$ cat config.mk
export PLATFORM = asap7
export DESIGN_NAME = gpio_input_controller
export DESIGN_NICKNAME = d
export VERILOG_FILES = /design/src/rtl/gpio_input_controller.sv
export SDC_FILE = /design/constraint.sdc
export NUM_CORES = 1
export LEC_CHECK = 0
export BUFFER_PORTS_ARGS = -buffer_cell BUFx2_ASAP7_75t_R
export CAP_MARGIN = 25
export CORE_MARGIN = 1.5
export CORE_UTILIZATION = 58
export CORNER = BC
export DETAILED_ROUTE_END_ITERATION = 12
export GPL_TIMING_DRIVEN = 0
export PLACE_DENSITY = 0.86
export SETUP_SLACK_MARGIN = 30.0
export SLEW_MARGIN = 20
export SYNTH_ARGS = -nofsm -noshare
export SYNTH_HDL_FRONTEND = slang
export SYNTH_SLANG_ARGS = --single-unit
$ cat constraint.sdc
# times in ps, capacitances in fF
create_clock -name clk -period 540 [get_ports clk]
set_input_delay 108 -clock clk [delete_from_list [all_inputs] [get_ports clk]]
set_output_delay 108 -clock clk [all_outputs]
set_load 3 [all_outputs]
$ cat src/rtl/gpio_input_controller.sv
// gpio_input_controller
// Read-side GPIO port. The external input bus passes through a two-flop
// synchronizer and a whole-bus debounce FSM. The debounced value and a
// ready/overrun status word are readable at two fixed data-memory addresses.
// read_hit steers the core's load mux towards rdata.

module gpio_input_controller #(
  parameter int unsigned           DATA_WIDTH      = 8,
  parameter int unsigned           ADDR_WIDTH      = 32,
  parameter int unsigned           DEBOUNCE_CYCLES = 4,
  parameter logic [ADDR_WIDTH-1:0] DATA_ADDR       = 32'h1001_0028,
  parameter logic [ADDR_WIDTH-1:0] STATUS_ADDR     = 32'h1001_002C
) (
  input  logic                  clk,
  input  logic                  reset,
  input  logic [ADDR_WIDTH-1:0] addr_ram,
  input  logic                  rd_en,
  input  logic [DATA_WIDTH-1:0] gpio_data_in,
  output logic [DATA_WIDTH-1:0] rdata,
  output logic                  read_hit,
  output logic                  ready_irq
);

  // One extra bit keeps the counter wide enough to hold DEBOUNCE_CYCLES-1
  // for any legal parameter value, including powers of two.
  localparam int unsigned      CNT_W    = $clog2(DEBOUNCE_CYCLES) + 1;
  localparam logic [CNT_W-1:0] CNT_ONE  = CNT_W'(1);
  localparam logic [CNT_W-1:0] CNT_LAST = CNT_W'(DEBOUNCE_CYCLES - 1);

  typedef enum logic {
    IDLE  = 1'b0,
    COUNT = 1'b1
  } state_t;

  state_t                  state;
  state_t                  state_nxt;
  logic [DATA_WIDTH-1:0]   sync1;
  logic [DATA_WIDTH-1:0]   sync2;
  logic [DATA_WIDTH-1:0]   candidate;
  logic [DATA_WIDTH-1:0]   candidate_nxt;
  logic [DATA_WIDTH-1:0]   stable_val;
  logic [DATA_WIDTH-1:0]   stable_nxt;
  logic [CNT_W-1:0]        cnt;
  logic [CNT_W-1:0]        cnt_nxt;
  logic                    commit;
  logic                    ready;
  logic                    overrun;
  logic                    data_rd;
  logic                    stat_rd;

  // Two-flop synchronizer on the asynchronous pins; only sync2 feeds logic.
  always_ff @(posedge clk) begin
    if (!reset) begin
      sync1 <= '0;
      sync2 <= '0;
    end else begin
      sync1 <= gpio_data_in;
      sync2 <= sync1;
    end
  end

  // Debounce FSM state register together with its candidate/count/value.
  always_ff @(posedge clk) begin
    if (!reset) begin
      state      <= IDLE;
      candidate  <= '0;
      cnt        <= '0;
      stable_val <= '0;
    end else begin
      state      <= state_nxt;
      candidate  <= candidate_nxt;
      cnt        <= cnt_nxt;
      stable_val <= stable_nxt;
    end
  end

  // Next-state logic: any bus change restarts the count; a value held for
  // DEBOUNCE_CYCLES consecutive samples commits. Returning to the committed
  // value abandons the attempt.
  always_comb begin
    state_nxt     = state;
    candidate_nxt = candidate;
    cnt_nxt       = cnt;
    stable_nxt    = stable_val;
    commit        = 1'b0;
    unique case (state)
      IDLE: begin
        if (sync2 != stable_val) begin
          candidate_nxt = sync2;
          cnt_nxt       = CNT_ONE;
          state_nxt     = COUNT;
        end
      end
      COUNT: begin
        if (sync2 == stable_val) begin
          cnt_nxt   = '0;
          state_nxt = IDLE;
        end else if (sync2 != candidate) begin
          candidate_nxt = sync2;
          cnt_nxt       = CNT_ONE;
        end else if (cnt == CNT_LAST) begin
          stable_nxt = candidate;
          cnt_nxt    = '0;
          commit     = 1'b1;
          state_nxt  = IDLE;
        end else begin
          cnt_nxt = cnt + CNT_ONE;
        end
      end
      default: begin
        state_nxt = IDLE;
      end
    endcase
  end

  // Address decode and zero-latency read mux; status carries ready at bit 0
  // and overrun at bit 1.
  always_comb begin
    data_rd  = rd_en && (addr_ram == DATA_ADDR);
    stat_rd  = rd_en && (addr_ram == STATUS_ADDR);
    read_hit = data_rd | stat_rd;
    rdata    = '0;
    if (data_rd) begin
      rdata = stable_val;
    end else if (stat_rd) begin
      rdata[0] = ready;
      rdata[1] = overrun;
    end
  end

  // Sticky flags: a commit sets ready and, when the previous value was never
  // read, overrun. A data read in the commit cycle consumes the old value,
  // so it is not an overrun. Sets win over read-side clears.
  always_ff @(posedge clk) begin
    if (!reset) begin
      ready   <= 1'b0;
      overrun <= 1'b0;
    end else begin
      if (commit) begin
        ready <= 1'b1;
      end else if (data_rd) begin
        ready <= 1'b0;
      end

      if (commit && ready && !data_rd) begin
        overrun <= 1'b1;
      end else if (stat_rd) begin
        overrun <= 1'b0;
      end
    end
  end

  assign ready_irq = ready;

endmodule

# ---- Word level (Yosys, flattened, before mapping)
# Index checks and enable logic that the tools add are counted.
dict set report op_classes {
  add_sub_neg 1
  muxes 25
  bitwise 4
  eq_ne 9
  reduce_logical 9
}
# operator count
set op_table {}
lappend op_table {{== test 32 x 29 -> 1 bit (second input constant)} 2}
lappend op_table {{two-way mux 8 bit} 3}
lappend op_table {{!= test 8 bit} 2}
lappend op_table {{one-hot mux 8 bit (2 select lines)} 1}
lappend op_table {{two-way mux 1 bit} 12}
lappend op_table {{two-way mux 3 bit} 4}
lappend op_table {{== test 8 bit} 1}
lappend op_table {{two-way mux 6 bit} 1}
lappend op_table {{one-hot mux 3 bit (2 select lines)} 1}
lappend op_table {{logical AND 1 bit} 4}
lappend op_table {{two-way mux 2 bit} 2}
lappend op_table {{!= test 2 bit (second input constant)} 2}
lappend op_table {{AND reduction 4 bit} 1}
lappend op_table {{nonzero test 2 bit} 2}
lappend op_table {{adder 3 x 1 -> 3 bit (second input constant)} 1}
lappend op_table {{== test 3 x 2 -> 1 bit (second input constant)} 1}
lappend op_table {{NOT 1 bit} 3}
lappend op_table {{AND reduction 3 bit} 1}
lappend op_table {{!= test 2 x 1 -> 1 bit (second input constant)} 1}
lappend op_table {{one-hot mux 1 bit (2 select lines)} 1}
lappend op_table {{zero test 1 bit} 1}
lappend op_table {{OR 1 bit} 1}
dict set report word_totals {
  ff_bits 38
  in_bits 43
}

# ---- Logic depth before layout (Yosys ltp)
# Gate-level depths: netlist of run 1.
dict set report logic_depth {
  ltp_word 8
  depth_mapped 7
  depth_no_buf 5
}

# ---- Worst setup path after synthesis of run 1
# No wires, ideal clock.
dict set report synth_path {
  kind {input -> output}
  start {input addr_ram[14]}
  end {output rdata[2]}
  path_stages 6
  t_required_ps 432.0
  path_buffers 1
  slack_ps 170.3
  t_arrival_ps 261.7
  path_cell_list {OR4x1 -> OR5x1 -> OR5x1 -> OR3x1 -> BUFx6f -> NOR2x2}
}
dict set report synth_via {
  elab_chain_cells 3
}
# item line_no
set synth_lines {}
lappend synth_lines {{from (decl)} 16} ;# input logic [ADDR_WIDTH-1:0] addr_ram,
lappend synth_lines {{== test 32 x 29 -> 1 bit} 119} ;# data_rd = rd_en && (addr_ram == DATA_ADDR);
lappend synth_lines {{logical AND 1 bit} 119}
lappend synth_lines {{two-way mux 6 bit} 123} ;# if (data_rd) begin
lappend synth_lines {{to (decl)} 19} ;# output logic [DATA_WIDTH-1:0] rdata,
# No other way between the ends.

# ---- Worst setup path after layout of run 1
dict set report layout_path {
  start {input addr_ram[14]}
  end {output rdata[6]}
}
# Same word-level chain as after synthesis.

==> results of run 1 <==
==> cell families after synthesis <==
| group | count (synthesis) |
|---|---|
| AO/OA/AOI/OAI | 34 |
| XOR/XNOR | 16 |
| buffers and inverters | 33 |
| flip-flops | 38 |
| AND/OR/NAND/NOR | 72 |
==> power by group <==
part / total, mW / internal (mW) / switching, mW / leakage, nW
Combinational: 0.0419 / 0.0236 / 0.0183 / 13.1
Sequential: 0.117 / 0.112 / 0.00474 / 6.17
Clock: 0.102 / 0.0628 / 0.0394 / 1.18
==> flip-flops by register name (all words and copies together), names as in the netlist <==
signal / flops
candidate: 8
cnt: 3
overrun: 1
ready_irq: 1
stable_val: 8
state: 1
sync1: 8
sync2: 8
==> metal layers <==
layer,vias up,track usage [%],part of all wire [%]
M2,973,14.3,37
M3,118,12.9,47
M6,0,0,0
M1,787,-,-
M4,33,3.68,10
M5,0,2.87,5.6
M7,-,0,0
==> how the worst max path moves through the flow <==
stage	slack, ps	endpoint	startpoint
6_report	137	rdata[6]	addr_ram[14]
5_1_grt	134	rdata[6]	addr_ram[14]
4_1_cts	139	rdata[4]	addr_ram[14]
3_5_place_dp	138	rdata[6]	addr_ram[14]
3_3_place_gp	140	rdata[4]	addr_ram[14]
2_1_floorplan	170	rdata[2]	addr_ram[14]
==> cell type report <==
class	instances	area (um^2)
multi-input cells	122	14.1
flip-flops and latches	38	11.1
fillers	215	10.6
repair buffers	52	3.79
well taps	48	1.40
clock buffers	7	1.24
inverters	26	1.14
plain buffers	7	0.627
clock inverters	1	0.0729
==> layout by cell type (no fill, tap or decap), types with 5 or more instances in the layout <==
cell type and n:
AND2x2 12, AO21x1 7, INVx1 26, XOR2x2 16
OR5x1 5, AND3x1 6, OA211x2 16, OR4x1 15
DFFHQNx1 38, NAND2x1 5, NOR2x2 6, BUFx2 60
NOR2x1 12, AOI211x1 6
==> stage by stage <==
step / hold WS (ps) / total power, mW
6_report: 31.3 / 0.261
4_1_cts: 32.5 / 0.261
3_5_place_dp: 33.2 / 0.162
2_1_floorplan: 32.8 / 0.151
3_3_place_gp: 33.0 / 0.162
5_1_grt: 33.1 / 0.266
==> impl_metrics.tcl, run 1 <==
set metrics [dict create \
    clk_latency_ps 40 \
    yosys_top_cell_area_share_pct 41.1 \
    postLayoutCoreUtil_pct 75.9 \
    antenna-diode-count 0 \
    wirelength_m2_um 197 \
    status "complete, no violations" \
    globalRouteOverflowTotal 0 \
    finish.net_count 295 \
    criticalPathCategory "input pin to output pin" \
    cpLargestDelayFamily "simple AND/OR/NAND/NOR gates" \
    clkSlewWorstSetupHoldPaths_ps 29 \
    synth.avg_cell_area_um2 0.140 \
    power_dens_cells_nw_per_um2 7790 \
    die_outline_width_um 9.82 \
    clock_path_buffers 2 \
    ff2ff_path_depth 7 \
    post_route_drc_violation_count 0 \
    setup.worst_path.start_class "input pin" \
    tightestPinTransition_ps 52.3 \
    coreArea_um2 44.1 \
    synth-compound-area-share_pct 16.3 \
    final_critical_path_share_of_the_clock_period_pct 74.6 \
    synth_seq_area_share_pct 41.1 \
    irDropWorstVdd_v 0.00261 \
    pin_count_of_the_biggest_net_entering_global_routing 14 \
    cts_post_setup_buffers_inserted 0 \
    cts.repair.resized 0 \
    final-hold-violation-count 0 \
    worstHoldPathType "flop to flop" \
    critical_path.slowest_cell "OR5x1" \
    grt_pass1_wl_um 862 \
    min_to "sync2[4]$_SDFF_PN0_" \
    synthToLayoutAreaGrowth_pct 24.1 \
    drtAntennaViolNets 0 \
    maxClockFrequency_mhz 2480 \
    yosys.cell_types.count 24 \
    io_buffers 52 \
    dieArea_um2 96.4 \
    synth_area_leaders "DFFHQNx1, XOR2x2, OA211x2" \
    layout-drive-gt1-share_pct 49.4 \
    wire_length_after_detailed_routing_um 531 \
    critical_path.endpoint_type "output pin" \
    routed-wl-m3_um 247 \
    synth_async_sr_flop_share_pct 0 \
    setup.reg_to_reg.worst_slack_ps 328 \
    detail_route.vias_per_cell 6.35 \
    synth-xor-area-share_pct 9.51 \
    timing.critical_path.slowest_cell_delay_ps 42 \
    synthTopCellsByCount "DFFHQNx1, INVx1, OA211x2, XOR2x2, OR4x1" \
    detail_route.iter0.violations 35 \
    cp.arrival_ps 295 \
    final_cell_count_no_fill 301 \
    worst-path-stages 8 \
    first_global_vias 1849 \
    worst_hold_path.num_cells 1 \
    cts_root_buf "BUFx2" \
    route.vias.total 1911 \
    worstReg2RegStart "stable_val[7]$_SDFFE_PN0P_" \
    numClockSinks 38 \
    synth-adder-area-share_pct 0 \
    critical_path_buf_inv_count 3 \
    drtPass1Iterations 4 \
    ys_ff_latch 38 \
    cellLeakagePower_nw 20.5 \
    synth.net_count 236 \
    total_clock_buffers_created_by_cts 5 \
    dp_hpwl_um 430 \
    r2r-end "cnt[0]$_SDFFE_PN0P_" \
    rsz0062_at_grt "false" \
    max_slew_margin_pct 83.7 \
    htree_depth 2 \
    synth-simple-area-share_pct 26.6 \
    post_place_worst_slack_ps 138 \
    instance_count_of_the_mapped_netlist 193 \
    detailroute.wirelength.m4_um 54 \
    holdBufCountCts 0 \
    drt-wirelength-per-cell_um 1.76 \
    detailed_place.area_um2 32.2 \
    synth_top_flop_cell "DFFHQNx1" \
    period_needed_ps 403 \
    cp_max_fo 6 \
    gp_routability_congestion 0.530 \
    finalSetupTns_ps 0 \
    yosysWarningCount 1 \
    max_slew_violations 0 \
    netlist_area_um2 27.0 \
    cp_data_required_time_ps 432 \
    floorplan.die.height_um 9.82 \
    globalRouteTotalUtil_pct 6.88 \
    max-cap-violations 0 \
    yosys.cell_count.top_type "DFFHQNx1" \
    hold_path_startpoint "sync1[4]$_SDFF_PN0_" \
    num_io_pins 53 \
    synth_area_leader_cell "DFFHQNx1" \
    tritoncts "built" \
    placementRows 24 \
    initial_utilization_pct 61.2 \
    setup_viol 0 \
    finClkSkew_ps 3.78 \
    timing.critical_path.cells "BUFx2 > OR4x1 > OR5x1 > OR5x1 > OR3x1 > BUFx6f > NOR2x2 > BUFx2" \
    final_area_um2 33.5 \
    numPlacedInstances 293 \
    largest_family_of_logic_cells_by_synthesized_area "simple AND/OR/NAND/NOR gates" \
    final.setup.worst_slack_ps 137 \
]
No activity file was read; power rests on OpenSTA's default activity.
==> run 2, diff against run 1 <==
Settings changed: ABC_AREA set to 1, CORE_UTILIZATION 58 to 50, PLACE_DENSITY 0.86 to 0.78.
Clock period 540 ps to 370 ps, I/O delays scaled along.
==> run 2 against run 1 <==
Against the previous run: routed wire length decreased by 1.1%; sequential share of layout area decreased by 3.5 points; area after synthesis increased by 16%; combinational power increased by 110%; clock power decreased by 3%; synthesized cell count increased by 25%; first-iteration DRC count increased by 26%; power increased by 37%; design area increased by 12%; utilization decreased by 13 points.
==> impl_metrics.tcl, run 2 <==
set metrics [dict create \
    cts_root_buf "BUFx2" \
    synth.avg_cell_area_um2 0.130 \
    setup.worst_path.start_class "input pin" \
    numClockSinks 38 \
    cellLeakagePower_nw 23.0 \
    drt-wirelength-per-cell_um 1.47 \
    yosys.cell_types.count 26 \
    first_global_vias 1940 \
    status "complete, no violations" \
    ff2ff_path_depth 10 \
    final.setup.worst_slack_ps 66.9 \
    layout.area.seq_um2 11.1 \
    max_slew_violations 0 \
    die_outline_width_um 10.9 \
    route.vias.total 1975 \
    dp_hpwl_um 421 \
    globalRouteOverflowTotal 0 \
    drtAntennaViolNets 0 \
    yosys.cell_count.top_type "NOR2x1" \
    synth_seq_area_share_pct 35.5 \
    cp.arrival_ps 229 \
    final_critical_path_share_of_the_clock_period_pct 81.9 \
    grt_pass1_wl_um 880 \
    setup_viol 0 \
    worstReg2RegStart "sync2[3]$_SDFF_PN0_" \
    synth_async_sr_flop_share_pct 0 \
    yosys_top_cell_area_share_pct 35.5 \
    worstHoldPathType "flop to flop" \
    r2r-end "candidate[4]$_SDFFE_PN0P_" \
    post_route_drc_violation_count 0 \
    final_common_cell "BUFx2" \
    critical_path.endpoint_type "output pin" \
    ys_ff_latch 38 \
    synth_area_leaders "DFFHQNx1, NOR2x1, OAI21x1" \
    synth.net_count 284 \
    htree_depth 2 \
    pin_count_of_the_biggest_net_entering_global_routing 12 \
    yosysWarningCount 1 \
    gp_routability_congestion 0.504 \
    synth_area_leader_cell "DFFHQNx1" \
    tritoncts "built" \
    netlist_area_um2 31.2 \
    drtPass1Iterations 2 \
    worstSetupStartpoint "addr_ram[16]" \
    synthTopCellsByCount "NOR2x1, DFFHQNx1, INVx1" \
    maxClockFrequency_mhz 3300 \
    synth_top_flop_cell "DFFHQNx1" \
    detail_route.vias_per_cell 5.55 \
    detailed_place.area_um2 36.6 \
    placementRows 28 \
    initial_utilization_pct 52.4 \
    instance_count_of_the_mapped_netlist 241 \
    power_consumption_mw 0.358 \
    antenna-diode-count 0 \
    cp_data_required_time_ps 296 \
    holdBufCountCts 0 \
    cp_max_fo 9 \
    mostFrequentLayoutCells "BUFx2, NOR2x1, DFFHQNx1, INVx1, NAND2x1" \
    max-cap-violations 0 \
    irDropWorstVdd_v 0.00209 \
    multi_input_area_um2 18.1 \
    period_needed_ps 303 \
    setup.reg_to_reg.worst_slack_ps 176 \
    critPathCapture "rdata[0]" \
    power_dens_cells_nw_per_um2 9590 \
    finalSetupTns_ps 0 \
    coreArea_um2 59.6 \
    finish.net_count 342 \
    rsz0062_at_grt "false" \
    final.fill_count 329 \
    globalRouteTotalUtil_pct 5.74 \
    floorplan.die.height_um 10.9 \
    wire_length_after_detailed_routing_um 525 \
    criticalPathCategory "input pin to output pin" \
    synthToLayoutAreaGrowth_pct 19.6 \
    tightestPinTransition_ps 88.4 \
    total_clock_buffers_created_by_cts 5 \
    dieArea_um2 119 \
    detail_route.iter0.violations 44 \
    final_area_um2 37.4 \
    cts.repair.resized 0 \
    max_slew_margin_pct 72.4 \
    finClkSkew_ps 3.81 \
    layout-drive-gt1-share_pct 38.0 \
    clock_path_buffers 2 \
    num_io_pins 53 \
    final-hold-violation-count 0 \
    clk_latency_ps 40 \
    cts_post_setup_buffers_inserted 0 \
    post_place_worst_slack_ps 67.0 \
    clkSlewWorstSetupHoldPaths_ps 26 \
    io_buffers 51 \
]
run 2: cell count changes in the layout (fill, tap and decap cells not counted), moves of 6 or more:
| cell | delta |
|---|---|
| OR4x1 | -15 |
| AND3x1 | +11 |
| NAND2x1 | +14 |
| AOI211x1 | -6 |
| OA211x2 | -16 |
| XNOR2x2 | +6 |
| OAI21x1 | +18 |
| NOR2x2 | +8 |
| XOR2x2 | -15 |
| NOR2x1 | +34 |
| AO21x1 | -7 |
run 2: cell families (layout without fill, tap and decap cells):
family,after synthesis,count (layout),share of synthesized area [%]
buffers and inverters,38,97,6.72
AOI/OAI and AO/OA,24,24,8.87
xor gates and xnor gates,16,16,8.63
and+or+nand+nor,125,125,40.3
DFF,38,38,35.5
run 2: where the power goes:
| group | switching, mW | total [mW] | internal [mW] |
|---|---|---|---|
| Clock | 0.0520 | 0.0985 | 0.0464 |
| Combinational | 0.0470 | 0.0893 | 0.0423 |
| Sequential | 0.00759 | 0.171 | 0.163 |
| Total | 0.107 | 0.358 | 0.252 |
run 2: critical path: stages:
cell and delay (ps):
BUFx2 11, INVx1 6, NOR2x1 8, NAND2x1 9
NOR2x1 10, NAND2x1 13, NOR2x1 28, AND2x2 30
NOR2x1 12, AOI21x1 7, BUFx2 18
run 2: worst min path at each step:
| stage | cells after the start | start | endpoint |
|---|---|---|---|
| 2_1_floorplan | 1 | sync1[0]$_SDFF_PN0_ | sync2[0]$_SDFF_PN0_ |
| 3_3_place_gp | 1 | sync1[1]$_SDFF_PN0_ | sync2[1]$_SDFF_PN0_ |
| 3_5_place_dp | 1 | sync1[3]$_SDFF_PN0_ | sync2[3]$_SDFF_PN0_ |
| 4_1_cts | 1 | sync1[0]$_SDFF_PN0_ | sync2[0]$_SDFF_PN0_ |
| 5_1_grt | 1 | sync1[0]$_SDFF_PN0_ | sync2[0]$_SDFF_PN0_ |
| 6_report | 1 | sync1[0]$_SDFF_PN0_ | sync2[0]$_SDFF_PN0_ |
run 2: routing by layer:
metal / global-route usage, % / routed length [um] / vias up
M7: 0 / 0 / -
M6: 0 / 0 / 0
M5: 2.81 / 40 / 0
M4: 2.06 / 33 / 35
M3: 11.1 / 249 / 75
M2: 12.0 / 201 / 1032
M1: - / - / 833
run 2: per-stage QoR:
stage	hold slack, ps	cells	utilization (%)
2_1_floorplan	32.8	241	-
3_3_place_gp	32.9	348	61.4
3_5_place_dp	33.0	348	61.4
4_1_cts	32.5	356	62.7
5_1_grt	34.2	356	62.7
6_report	31.9	356	62.7
run 2: final cells by class:
class / instances / area share [%]
inverter: 33 / 3.98
timing repair buffer: 51 / 9.95
buffer: 5 / 1.64
multi-input combinational: 165 / 48.3
clock buffer: 8 / 2.11
tap: 56 / 4.37
sequential: 38 / 29.6
==> run 3, diff against run 2 <==
Settings changed: CORE_UTILIZATION 50 to 55, PLACE_DENSITY 0.78 to 0.81.
Clock period 370 ps to 300 ps, I/O delays scaled along.
==> run 3 against run 2 <==
Against the previous run: sequential power rose by 23%; power grew 28%; sequential cell count unchanged; combinational power is 23% higher; critical path depth stayed put; design area grew 1.1%; routed wire length shrank 0.57%; critical path type unchanged; largest cell class unchanged.
==> impl_metrics.tcl, run 3 (same netlist as run 2, synthesis figures left out) <==
set metrics [dict create \
    status "complete, no violations" \
    worst_hold_path.num_cells 2 \
    clk_latency_ps 39 \
    maxClockFrequency_mhz 3910 \
    postLayoutCoreUtil_pct 69.1 \
    dieArea_um2 111 \
    first_global_vias 1949 \
    drtAntennaViolNets 0 \
    total_clock_buffers_created_by_cts 5 \
    final_area_um2 37.8 \
    coreArea_um2 54.7 \
    final.setup.worst_slack_ps 44.0 \
    wirelength_m2_um 210 \
    max-cap-violations 0 \
    drt-wirelength-per-cell_um 1.46 \
    routed-wl-m3_um 235 \
    finalSetupTns_ps 0 \
    antenna-diode-count 0 \
    detail_route.iter0.violations 26 \
    htree_depth 2 \
    final-hold-violation-count 0 \
    finClkSkew_ps 4.06 \
    finish.net_count 345 \
    cp_data_required_time_ps 240 \
    wire_length_after_detailed_routing_um 522 \
    tritoncts "built" \
    final_common_cell "BUFx2" \
    criticalPathCategory "input pin to output pin" \
    setup.reg_to_reg.worst_slack_ps 101 \
    numClockSinks 38 \
    synthToLayoutAreaGrowth_pct 21.0 \
    post_place_worst_slack_ps 25.8 \
    final_cell_count_no_fill 357 \
    layout-drive-gt1-share_pct 38.9 \
    globalRouteTotalUtil_pct 5.99 \
    detail_route.vias_per_cell 5.51 \
    period_needed_ps 256 \
    clock_path_buffers 2 \
    initial_utilization_pct 57.1 \
    die_outline_width_um 10.5 \
    cp_max_fo 5 \
    grt_pass1_wl_um 851 \
    max_slew_violations 0 \
    final.fill_count 292 \
    detailed_place.area_um2 36.5 \
    cts_root_buf "BUFx2" \
    hold_path_startpoint "gpio_data_in[2]" \
    worstHoldPathType "input pin to flop" \
    ff2ff_path_depth 8 \
    irDropWorstVdd_v 0.00328 \
    r2r-end "candidate[2]$_SDFFE_PN0P_" \
    cellLeakagePower_nw 23.5 \
    io_buffers 51 \
    setup_viol 0 \
    mostFrequentLayoutCells "BUFx2, NOR2x1, DFFHQNx1, INVx1, NAND2x1" \
    rsz0062_at_grt "false" \
    cp.arrival_ps 196 \
    post_route_drc_violation_count 0 \
    drtPass1Iterations 2 \
    setup.worst_path.start_class "input pin" \
    floorplan.die.height_um 10.5 \
    gp_routability_congestion 0.505 \
    power_dens_cells_nw_per_um2 12100 \
    tightestPinTransition_ps 86.0 \
    num_io_pins 53 \
    max_slew_margin_pct 73.1 \
    pin_count_of_the_biggest_net_entering_global_routing 13 \
    detailroute.wirelength.m4_um 49 \
    power_consumption_mw 0.459 \
    critical_path.endpoint_type "output pin" \
    final_critical_path_share_of_the_clock_period_pct 85.3 \
    fin_hold_ws_ps 29.1 \
    placementRows 27 \
    worstReg2RegStart "sync2[2]$_SDFF_PN0_" \
    min_to "sync1[2]$_SDFF_PN0_" \
    route.vias.total 1966 \
    numPlacedInstances 346 \
    clkSlewWorstSetupHoldPaths_ps 28 \
    dp_hpwl_um 432 \
    globalRouteOverflowTotal 0 \
]
-- run 3: changes by cell type in the layout (fill, tap and decap cells not counted) --
cell    previous run  this run
BUFx3              1         4
NOR2x1            46        45
BUFx4f             2         1
NOR2x2            14        15
BUFx12             1         0
BUFx24             0         1
INVx3              1         2
-- run 3: timing repair --
action	4_1_cts	5_1_grt
setup endpoints to repair	3	2
cloned	0	0
hold buffers	0	0
setup buffers	0	3
pin swaps	0	0
gates resized for setup	1	0
-- run 3: how the worst max path moves through the flow --
| stage | from | end | cells after the start |
|---|---|---|---|
| after global routing | addr_ram[5] | rdata[0] | 11 |
| after CTS | addr_ram[16] | rdata[0] | 11 |
| after detailed placement | addr_ram[16] | rdata[0] | 11 |
| after global placement | addr_ram[16] | rdata[0] | 11 |
| final | addr_ram[16] | rdata[0] | 11 |
| after floorplan | addr_ram[16] | read_hit | 9 |
-- run 3: area by class of cell --
type	instances	area (um^2)	area share, %
clock buffer	7	0.875	2.31
timing repair buffer	54	3.98	10.5
multi-input combinational	165	18.1	47.9
sequential	38	11.1	29.3
clock inverter	1	0.0729	0.193
inverter	33	1.49	3.93
tap	54	1.57	4.17
buffer	5	0.612	1.62
-- run 3: power by group --
group	internal (mW)	switching [mW]	total [mW]
Clock	0.0729	0.0660	0.139
Sequential	0.201	0.00940	0.211
Combinational	0.0522	0.0575	0.110
-- run 3: metal layers --
metal / share of wire, % / track usage, %
M2: 40 / 12.7
M3: 45 / 11.7
M4: 9.4 / 2.39
M5: 5.2 / 2.36
M6: 0 / 0
M7: 0 / 0
-- run 3: critical path, stage by stage --
cell and delay (ps):
BUFx2 11, INVx1 6, NOR2x1 8, NAND2x1 9
NOR2x1 10, NAND2x1 16, NOR2x2 15, AND2x2 22
NOR2x1 12, AOI21x1 7, BUFx2 17
